File: config.mk
export PLATFORM = asap7
export DESIGN_NAME = tx_channel_scheduler
export DESIGN_NICKNAME = d
export VERILOG_FILES = /design/src/rtl/tx_channel_scheduler.sv
export SDC_FILE = /design/constraint.sdc
export NUM_CORES = 1
export LEC_CHECK = 0
export BUFFER_PORTS_ARGS = -buffer_cell BUFx2_ASAP7_75t_R
export CELL_PAD_IN_SITES_DETAIL_PLACEMENT = 1
export CELL_PAD_IN_SITES_GLOBAL_PLACEMENT = 2
export CORE_MARGIN = 1
export CORE_UTILIZATION = 44
export CORNER = WC
export CTS_BUF_LIST = BUFx8_ASAP7_75t_R
export CTS_CLUSTER_DIAMETER = 20
export DETAILED_ROUTE_END_ITERATION = 8
export HOLD_SLACK_MARGIN = 8.0
export PLACE_DENSITY_LB_ADDON = 0.1
export SKIP_LAST_GASP = 1
export SYNTH_ARGS = -nofsm -noshare
export SYNTH_HDL_FRONTEND = slang
export SYNTH_SLANG_ARGS = --single-unit
File: constraint.sdc
# times in ps, capacitances in fF
create_clock -name clk -period 490 [get_ports clk]
set_input_delay 0 -clock clk [delete_from_list [all_inputs] [get_ports clk]]
set_output_delay 0 -clock clk [all_outputs]
set_load 2 [all_outputs]
File: src/rtl/tx_channel_scheduler.sv
// Half-duplex TX start scheduler: carrier sense, slotted random backoff, bounded retries, RX mute.
// Optional TX watchdog is enabled by defining TX_SCHED_WATCHDOG_EN.
//
// state   | meaning
// IDLE    | no frame pending
// SENSE   | counting consecutive idle slots (DIFS)
// BACKOFF | counting down random backoff slots
// START   | one-cycle start pulse to the symbol generator
// TX      | frame on air, waiting for tx_done
// GUARD   | post-TX receiver mute interval
// DROP    | one-cycle drop after retries exhausted
module tx_channel_scheduler #(
    parameter int unsigned SLOT_CYCLES  = 1920,
    parameter int unsigned DIFS_SLOTS   = 4,
    parameter int unsigned CW_MIN_LOG2  = 3,
    parameter int unsigned CW_MAX_LOG2  = 8,
    parameter int unsigned MAX_RETRY    = 4,
    parameter int unsigned GUARD_CYCLES = 960,
    parameter int unsigned TX_TIMEOUT   = 4_000_000,
    parameter logic [15:0] LFSR_SEED    = 16'hACE1
) (
    input  logic                             clk,
    input  logic                             rst_n,
    input  logic                             frame_req,
    input  logic                             channel_busy,
    input  logic                             tx_done,
    output logic                             tx_start,
    output logic                             tx_active,
    output logic                             rx_mute,
    output logic                             frame_drop,
    output logic [$clog2(MAX_RETRY+1)-1:0]   retry_cnt,
    output logic [2:0]                       state_o
);
    localparam int unsigned RW = $clog2(MAX_RETRY + 1);
    localparam int unsigned SW = $clog2(SLOT_CYCLES + 1);
    localparam int unsigned DW = $clog2(DIFS_SLOTS + 1);
    localparam int unsigned BW = CW_MAX_LOG2;
    localparam int unsigned GW = $clog2(GUARD_CYCLES + 1);
    localparam logic [15:0] LFSR_TAPS = 16'hB400;

    typedef enum logic [2:0] {
        IDLE    = 3'd0,
        SENSE   = 3'd1,
        BACKOFF = 3'd2,
        START   = 3'd3,
        TX      = 3'd4,
        GUARD   = 3'd5,
        DROP    = 3'd6
    } state_t;

    state_t         state_q, state_d;
    logic [SW-1:0]  slot_q, slot_d;
    logic [DW-1:0]  idle_q, idle_d;
    logic [BW-1:0]  bo_q, bo_d;
    logic [RW-1:0]  retry_q, retry_d;
    logic [GW-1:0]  guard_q, guard_d;
    logic [15:0]    lfsr_q, lfsr_d;
    logic           drop_d;
    logic           tx_start_q, tx_active_q, rx_mute_q, frame_drop_q;

`ifdef TX_SCHED_WATCHDOG_EN
    localparam int unsigned TW = $clog2(TX_TIMEOUT + 1);
    logic [TW-1:0]  wd_q, wd_d;
`endif

    logic           slot_end;
    int unsigned    cw_exp;
    logic [31:0]    draw_mask;
    logic [BW-1:0]  bo_draw;

    assign slot_end = (slot_q == '0);

    // Window exponent follows the retry count held before this busy event.
    always_comb begin
        cw_exp = CW_MIN_LOG2 + 32'(retry_q);
        if (cw_exp > CW_MAX_LOG2) cw_exp = CW_MAX_LOG2;
        draw_mask = (32'd1 << cw_exp) - 32'd1;
        bo_draw   = BW'({16'h0, lfsr_q} & draw_mask);
    end

    always_comb begin
        state_d = state_q;
        slot_d  = slot_q;
        idle_d  = idle_q;
        bo_d    = bo_q;
        retry_d = retry_q;
        guard_d = guard_q;
        drop_d  = 1'b0;
        lfsr_d  = (lfsr_q >> 1) ^ (lfsr_q[0] ? LFSR_TAPS : 16'h0000);

        case (state_q)
            IDLE: if (frame_req) state_d = SENSE;
            SENSE: begin
                if (!frame_req) begin
                    retry_d = '0;
                    state_d = IDLE;
                end else if (channel_busy) begin
                    idle_d = '0;
                    if (retry_q == RW'(MAX_RETRY)) begin
                        drop_d  = 1'b1;
                        retry_d = '0;
                        state_d = DROP;
                    end else begin
                        retry_d = retry_q + RW'(1);
                        bo_d    = bo_draw;
                        state_d = BACKOFF;
                    end
                end else if (slot_end) begin
                    if (idle_q == DW'(DIFS_SLOTS - 1)) begin
                        state_d = (bo_q == '0) ? START : BACKOFF;
                    end else begin
                        idle_d = idle_q + DW'(1);
                    end
                end
            end
            BACKOFF: begin
                if (!frame_req) begin
                    retry_d = '0;
                    state_d = IDLE;
                end else if (channel_busy || bo_q == '0) begin
                    state_d = SENSE;
                end else if (slot_end) begin
                    bo_d = bo_q - BW'(1);
                    if (bo_q == BW'(1)) state_d = SENSE;
                end
            end
            START: state_d = TX;
            TX: begin
                if (tx_done) begin
                    retry_d = '0;
                    guard_d = GW'(GUARD_CYCLES);
                    state_d = GUARD;
                end
`ifdef TX_SCHED_WATCHDOG_EN
                else if (wd_q == '0) begin
                    drop_d  = 1'b1;
                    retry_d = '0;
                    guard_d = GW'(GUARD_CYCLES);
                    state_d = GUARD;
                end
`endif
            end
            GUARD: begin
                if (guard_q <= GW'(1)) begin
                    guard_d = '0;
                    state_d = IDLE;
                end else begin
                    guard_d = guard_q - GW'(1);
                end
            end
            DROP:    state_d = IDLE;
            default: state_d = IDLE;
        endcase

        if (state_d != state_q) begin
            slot_d = SW'(SLOT_CYCLES - 1);
        end else if (state_q == SENSE || state_q == BACKOFF) begin
            slot_d = slot_end ? SW'(SLOT_CYCLES - 1) : slot_q - SW'(1);
        end
        if (state_d == SENSE && state_q != SENSE) idle_d = '0;

`ifdef TX_SCHED_WATCHDOG_EN
        wd_d = wd_q;
        if (state_q == START) wd_d = TW'(TX_TIMEOUT - 1);
        else if (state_q == TX && wd_q != '0) wd_d = wd_q - TW'(1);
`endif
    end

    always_ff @(posedge clk or negedge rst_n) begin
        if (!rst_n) begin
            state_q      <= IDLE;
            slot_q       <= '0;
            idle_q       <= '0;
            bo_q         <= '0;
            retry_q      <= '0;
            guard_q      <= '0;
            lfsr_q       <= LFSR_SEED;
            tx_start_q   <= 1'b0;
            tx_active_q  <= 1'b0;
            rx_mute_q    <= 1'b0;
            frame_drop_q <= 1'b0;
`ifdef TX_SCHED_WATCHDOG_EN
            wd_q         <= '0;
`endif
        end else begin
            state_q      <= state_d;
            slot_q       <= slot_d;
            idle_q       <= idle_d;
            bo_q         <= bo_d;
            retry_q      <= retry_d;
            guard_q      <= guard_d;
            lfsr_q       <= lfsr_d;
            tx_start_q   <= (state_d == START);
            tx_active_q  <= (state_d == TX);
            rx_mute_q    <= (state_d == TX) || (state_d == GUARD);
            frame_drop_q <= drop_d;
`ifdef TX_SCHED_WATCHDOG_EN
            wd_q         <= wd_d;
`endif
        end
    end

    assign tx_start   = tx_start_q;
    assign tx_active  = tx_active_q;
    assign rx_mute    = rx_mute_q;
    assign frame_drop = frame_drop_q;
    assign retry_cnt  = retry_q;
    assign state_o    = state_q;

endmodule

==> results of run 1 <==
-- logic make-up (layout without fill, tap and decap cells) --
kind of cell / count (synthesis) / after routing / synth area share
AOI/OAI and AO/OA: 75 / 75 / 0.188
xor gates and xnor gates: 18 / 18 / 0.0616
buffers and inverters: 52 / 90 / 0.0638
DFF: 58 / 58 / 0.469
other: 1 / 58 / 0.000934
and+or+nand+nor: 107 / 107 / 0.216
-- stage by stage --
step	std cells	hold WS, ps
2_1_floorplan	368	-42.8
3_3_place_gp	454	45.0
3_5_place_dp	454	45.4
4_1_cts	480	17.5
5_1_grt	480	17.9
6_report	480	19.4
-- worst max-delay path: stages (launching register included) --
cell and delay [ps]:
DFFASRHQNx1 134, BUFx2 60, OR4x1 72, AO21x1 40, OA211x2 83, OR3x1 55
-- power groups by stage --
| stage | registers (mW) | logic (mW) | clock network, mW |
|---|---|---|---|
| 6_report | 0.149 | 0.202 | 0.0996 |
| 3_3_place_gp | 0.150 | 0.199 | 0 |
| 2_1_floorplan | 0.148 | 0.174 | 0 |
| 4_1_cts | 0.149 | 0.202 | 0.101 |
| 5_1_grt | 0.151 | 0.212 | 0.105 |
| 3_5_place_dp | 0.150 | 0.200 | 0 |
-- synth_stat cells, drive strengths merged, types with 6 or more instances --
cell | n | share of area
INV | 38 | 0.037
NAND2 | 15 | 0.029
AO21 | 21 | 0.039
AOI21 | 6 | 0.015
XNOR2 | 11 | 0.038
AND4 | 17 | 0.037
OA21 | 8 | 0.017
OAI22 | 10 | 0.031
XOR2 | 7 | 0.024
AND2 | 16 | 0.030
OA211 | 9 | 0.022
OAI21 | 7 | 0.017
BUF | 14 | 0.026
DFFASRHQN | 58 | 0.47
AND3 | 20 | 0.037
OR3 | 19 | 0.036
-- timing repair --
item,in CTS,in global routing
hold buffers,10,0
setup buffers,0,0
endpoints found under the setup margin,0,0
hold endpoints to repair,50,0
-- layer usage --
| layer | up-vias | global-route usage | share of wire |
|---|---|---|---|
| M1 | 1218 | - | - |
| M2 | 1820 | 0.180 | 0.41 |
| M3 | 138 | 0.153 | 0.49 |
| M4 | 19 | 0.0241 | 0.081 |
| M5 | 0 | 0.0230 | 0.016 |
| M6 | 0 | 0 | 0 |
| M7 | - | 0 | 0 |
-- flip-flops by register name, summed over array words and instances (netlist names) --
name / count
lfsr_q: 16
frame_drop: 1
bo_q: 8
state_o: 3
tx_start: 1
guard_q: 10
slot_q: 11
idle_q: 3
rx_mute: 1
retry_cnt: 3
tx_active: 1
-- worst paths after layout --
path / from / endpoint / depth (start not counted)
hold reg to reg: lfsr_q[12]$_DFF_PN0_ / lfsr_q[11]$_DFF_PN1_ / 1
min in group asynchronous: rst_n / lfsr_q[11]$_DFF_PN1_ / 5
setup reg to reg: state_o[0]$_DFF_PN0_ / slot_q[3]$_DFFE_PN0P_ / 5
setup / recovery: state_o[0]$_DFF_PN0_ / slot_q[3]$_DFFE_PN0P_ / 5
hold / removal: tx_done / guard_q[6]$_DFFE_PN0P_ / 4
max in group asynchronous: rst_n / idle_q[0]$_DFFE_PN0P_ / 5
-- area by class of cell --
class	instances	area share
tie cells	58	0.0461
multi-input cells	200	0.397
clock inverters	6	0.00715
flip-flops and latches	58	0.399
repair buffers	36	0.0479
clock buffers	10	0.0318
well taps	74	0.0392
inverters	38	0.0318
==> results.cfg, run 1 <==
[timing]
finalCritPeriodShare = 0.935
hold_viol = 0
setup_slack_ps = 31.9
maxSlewHeadroom = 0.317
finalSetupTns_ps = 0
max_freq_mhz = 2180
post-route-min-period_ps = 458
finalMaxSlewViolations = 0
report.final.setup_viol = 0
clock_skew_ps = 5.11
rsz0062_at_grt = false
tightest_slew_ps = 219

[finish]
stdcell_area_um2 = 55.0
area_growth_pct = 17.5
fillers = 722
antenna_cells = 0
layout_common_cells = DFFASRHQNx1 (58), TIEHIx1 (58), INVx1 (36)
drive_gt1_frac = 0.273
postLayoutCoreUtil = 0.537
fin_nets = 406
multiInputGateArea_um2 = 21.8
regArea_um2 = 22.0

[route]
wl_m4_um = 72
vias = 3195
wl_per_cell_um = 1.86
first_pass_iters = 4
antenna_left = 0
wl_m3_um = 435
wl_m2_um = 370
drt-total-wl_um = 893
first_iter_violations = 67
drc_errors = 0
avgViaCountPerCell = 6.66

[power_and_ir_drop]
peakVddDrop_mv = 2.76
p_leak_nw = 523
powerDensity_nw_per_um2 = 8180
p_total_mw = 0.450
p_switching_mw = 0.182
clkPwrFrac = 0.221
p_int_mw = 0.267
share_comb_of_total_power = 0.449
seq_power_share = 0.330
sw_frac_of_total = 0.405

[setup_path]
rrSetupSlack_ps = 32
start_kind = flop
criticalPathCategory = reg -> reg
cp.arrival_ps = 522
cp_max_fo = 11
cp-end-kind = flop
cp.required_ps = 554

[clock_tree]
cts_sinks = 58
clockBufferDepth = 2
htreeDepth = 3
clk_latency_ps = 76
cts_root_buf = BUFx8
cts_tree = done
numCtsBuffers = 9
path_clk_slew_ps = 21
cts_resized = 0

[logic_synthesis]
yosysSeqAreaShare = 0.469
syn_inst = 311
synth_seq_cells = 58
synth_warnings = 1
syn_area_um2 = 46.8
async_flop_share = 1.00
ys.flop_type = DFFASRHQNx1
syn_avg_cell_area_um2 = 0.151
ys_types = 38

[die]
dieArea_um2 = 152
initial_core_util = 0.457
core_area_um2 = 102
ioPinCount = 15
die_y_um = 12.3
die_x_um = 12.3
rows = 37

[global_route]
grtUsageTotal = 0.0775
grt_pass1_vias = 3057
grt_max_degree = 34
grt_pass1_wl_um = 1480
gr-total-overflow = 0

[outcome]
run_status = complete, no violations

[placed_design]
io_buffers = 14
place.gp.congestion = 0.568
dp_slack_ps = 37.3
place_hpwl_um = 645
place_area_um2 = 52.2

[worst_hold_path]
min_path_type = in -> reg

[flow_run]
maxCapViolations = 0
(Power assumes the default switching activity.)
==> run 2: changes to the inputs <==
--- a/config.mk
+++ b/config.mk
@@ -16,6 +16,7 @@
 export DETAILED_ROUTE_END_ITERATION = 8
 export HOLD_SLACK_MARGIN = 8.0
 export PLACE_DENSITY_LB_ADDON = 0.1
+export RECOVER_POWER = 25
 export SKIP_LAST_GASP = 1
 export SYNTH_ARGS = -nofsm -noshare
 export SYNTH_HDL_FRONTEND = slang
==> run 2 against run 1 <==
First-iteration DRC count stayed put. Via count about the same. Sequential power about the same. Sequential share of layout area barely moved. Maximum frequency unchanged. Highest routed layer unchanged.
==> results.cfg, run 2 (same netlist as run 1, synthesis figures left out) <==
[setup_path]
criticalPathCategory = reg -> reg
cp-end-kind = flop
cp_max_fo = 11
cp_top_family = flip-flops
start_kind = flop
path_cells = BUFx2, OR4x1, AO21x1, OA211x2, OR3x1
slowest_stage = DFFASRHQNx1
max_stage_delay_ps = 134
cp_num_buf_inv = 1
cp.required_ps = 554
cp.arrival_ps = 522

[global_route]
grt_pass1_wl_um = 1480
gr-total-overflow = 0
grtUsageTotal = 0.0775
grt_pass1_vias = 3057
grt_max_degree = 34

[clock_tree]
numCtsBuffers = 9
cts_tree = done
path_clk_slew_ps = 21
clockBufferDepth = 2
clk_latency_ps = 76
cts_sinks = 58
htreeDepth = 3
cts_root_buf = BUFx8

[finish]
fillers = 723
area_growth_pct = 17.5
largest_register_ffs = 16
fin_nets = 406
multiInputGateArea_um2 = 21.8
postLayoutCoreUtil = 0.537
stdcell_area_um2 = 55.0
reg_top3 = lfsr_q (16), slot_q (11), guard_q (10)
regArea_um2 = 22.0
fin_cells = 480
drive_gt1_frac = 0.273
largest_register = lfsr_q
layout_common_cells = DFFASRHQNx1 (58), TIEHIx1 (58), INVx1 (36), BUFx2 (36), AO21x1 (21)
antenna_cells = 0

[die]
die_y_um = 12.3
dieArea_um2 = 152
initial_core_util = 0.457
rows = 37
ioPinCount = 15
die_x_um = 12.3
core_area_um2 = 102

[timing]
finalCritPeriodShare = 0.935
timing.hold.ws_ps = 19.4
tightest_slew_ps = 219
hold_viol = 0
finalMaxSlewViolations = 0
report.final.setup_viol = 0
post-route-min-period_ps = 458
rsz0062_at_grt = false
finalSetupTns_ps = 0
clock_skew_ps = 5.11
max_freq_mhz = 2180
setup_slack_ps = 31.9
maxSlewHeadroom = 0.317

[outcome]
run_status = complete, no violations

[placed_design]
placed_cells = 454
place_area_um2 = 52.2
place_hpwl_um = 645
io_buffers = 14
place.gp.congestion = 0.568
dp_slack_ps = 37.3

[route]
drt-total-wl_um = 893
antenna_left = 0
first_pass_iters = 4
drc_errors = 0
vias = 3196
first_iter_violations = 67
wl_m3_um = 435
wl_m4_um = 72
avgViaCountPerCell = 6.66
wl_per_cell_um = 1.86
wl_m2_um = 370

[power_and_ir_drop]
p_total_mw = 0.450
powerDensity_nw_per_um2 = 8180
peakVddDrop_mv = 2.76
p_leak_nw = 522

[worst_hold_path]
min_path_type = in -> reg

[flow_run]
maxCapViolations = 0
[run 2: timing repair]
action	in CTS	in global routing
setup buffers	0	0
endpoints found under the hold margin	50	0
gates resized for setup	0	0
hold buffers	10	0
[run 2: cell type report]
cell class | instances | share of cell area
repair buffers | 36 | 0.0477
multi-input cells | 200 | 0.397
tie cells | 58 | 0.0461
clock buffers | 10 | 0.0318
inverters | 38 | 0.0318
flip-flops and latches | 58 | 0.400
well taps | 74 | 0.0392
clock inverters | 6 | 0.00715
[run 2: power breakdown]
group	internal (mW)	switching, mW	leakage (nW)
combinational	0.0896	0.112	355
sequential	0.121	0.0278	129
clock	0.0571	0.0425	38.3
[run 2: worst register-to-register path, stage by stage, from the launching register on]
cell and delay [ps]:
DFFASRHQNx1 134, BUFx2 62, OR4x1 72, AO21x1 40, OA211x2 83, OR3x1 58
[run 2: worst paths after layout]
kind / start / endpoint / slack [ps] / cells past startpoint
setup reg to reg: state_o[0]$_DFF_PN0_ / slot_q[3]$_DFFE_PN0P_ / 32 / 5
hold / removal: tx_done / guard_q[6]$_DFFE_PN0P_ / 19 / 4
hold reg to reg: lfsr_q[12]$_DFF_PN0_ / lfsr_q[11]$_DFF_PN1_ / 65 / 1
min in group asynchronous: rst_n / lfsr_q[11]$_DFF_PN1_ / 36 / 5
max in group asynchronous: rst_n / idle_q[0]$_DFFE_PN0P_ / 368 / 5
setup / recovery: state_o[0]$_DFF_PN0_ / slot_q[3]$_DFFE_PN0P_ / 32 / 5
[run 2: metal layers]
layer	global-route usage	share of wire	up-vias
M1	-	-	1218
M2	0.180	0.41	1821
M5	0.0230	0.016	0
M4	0.0241	0.081	19
M6	0	0	0
M3	0.153	0.49	138
M7	0	0	-
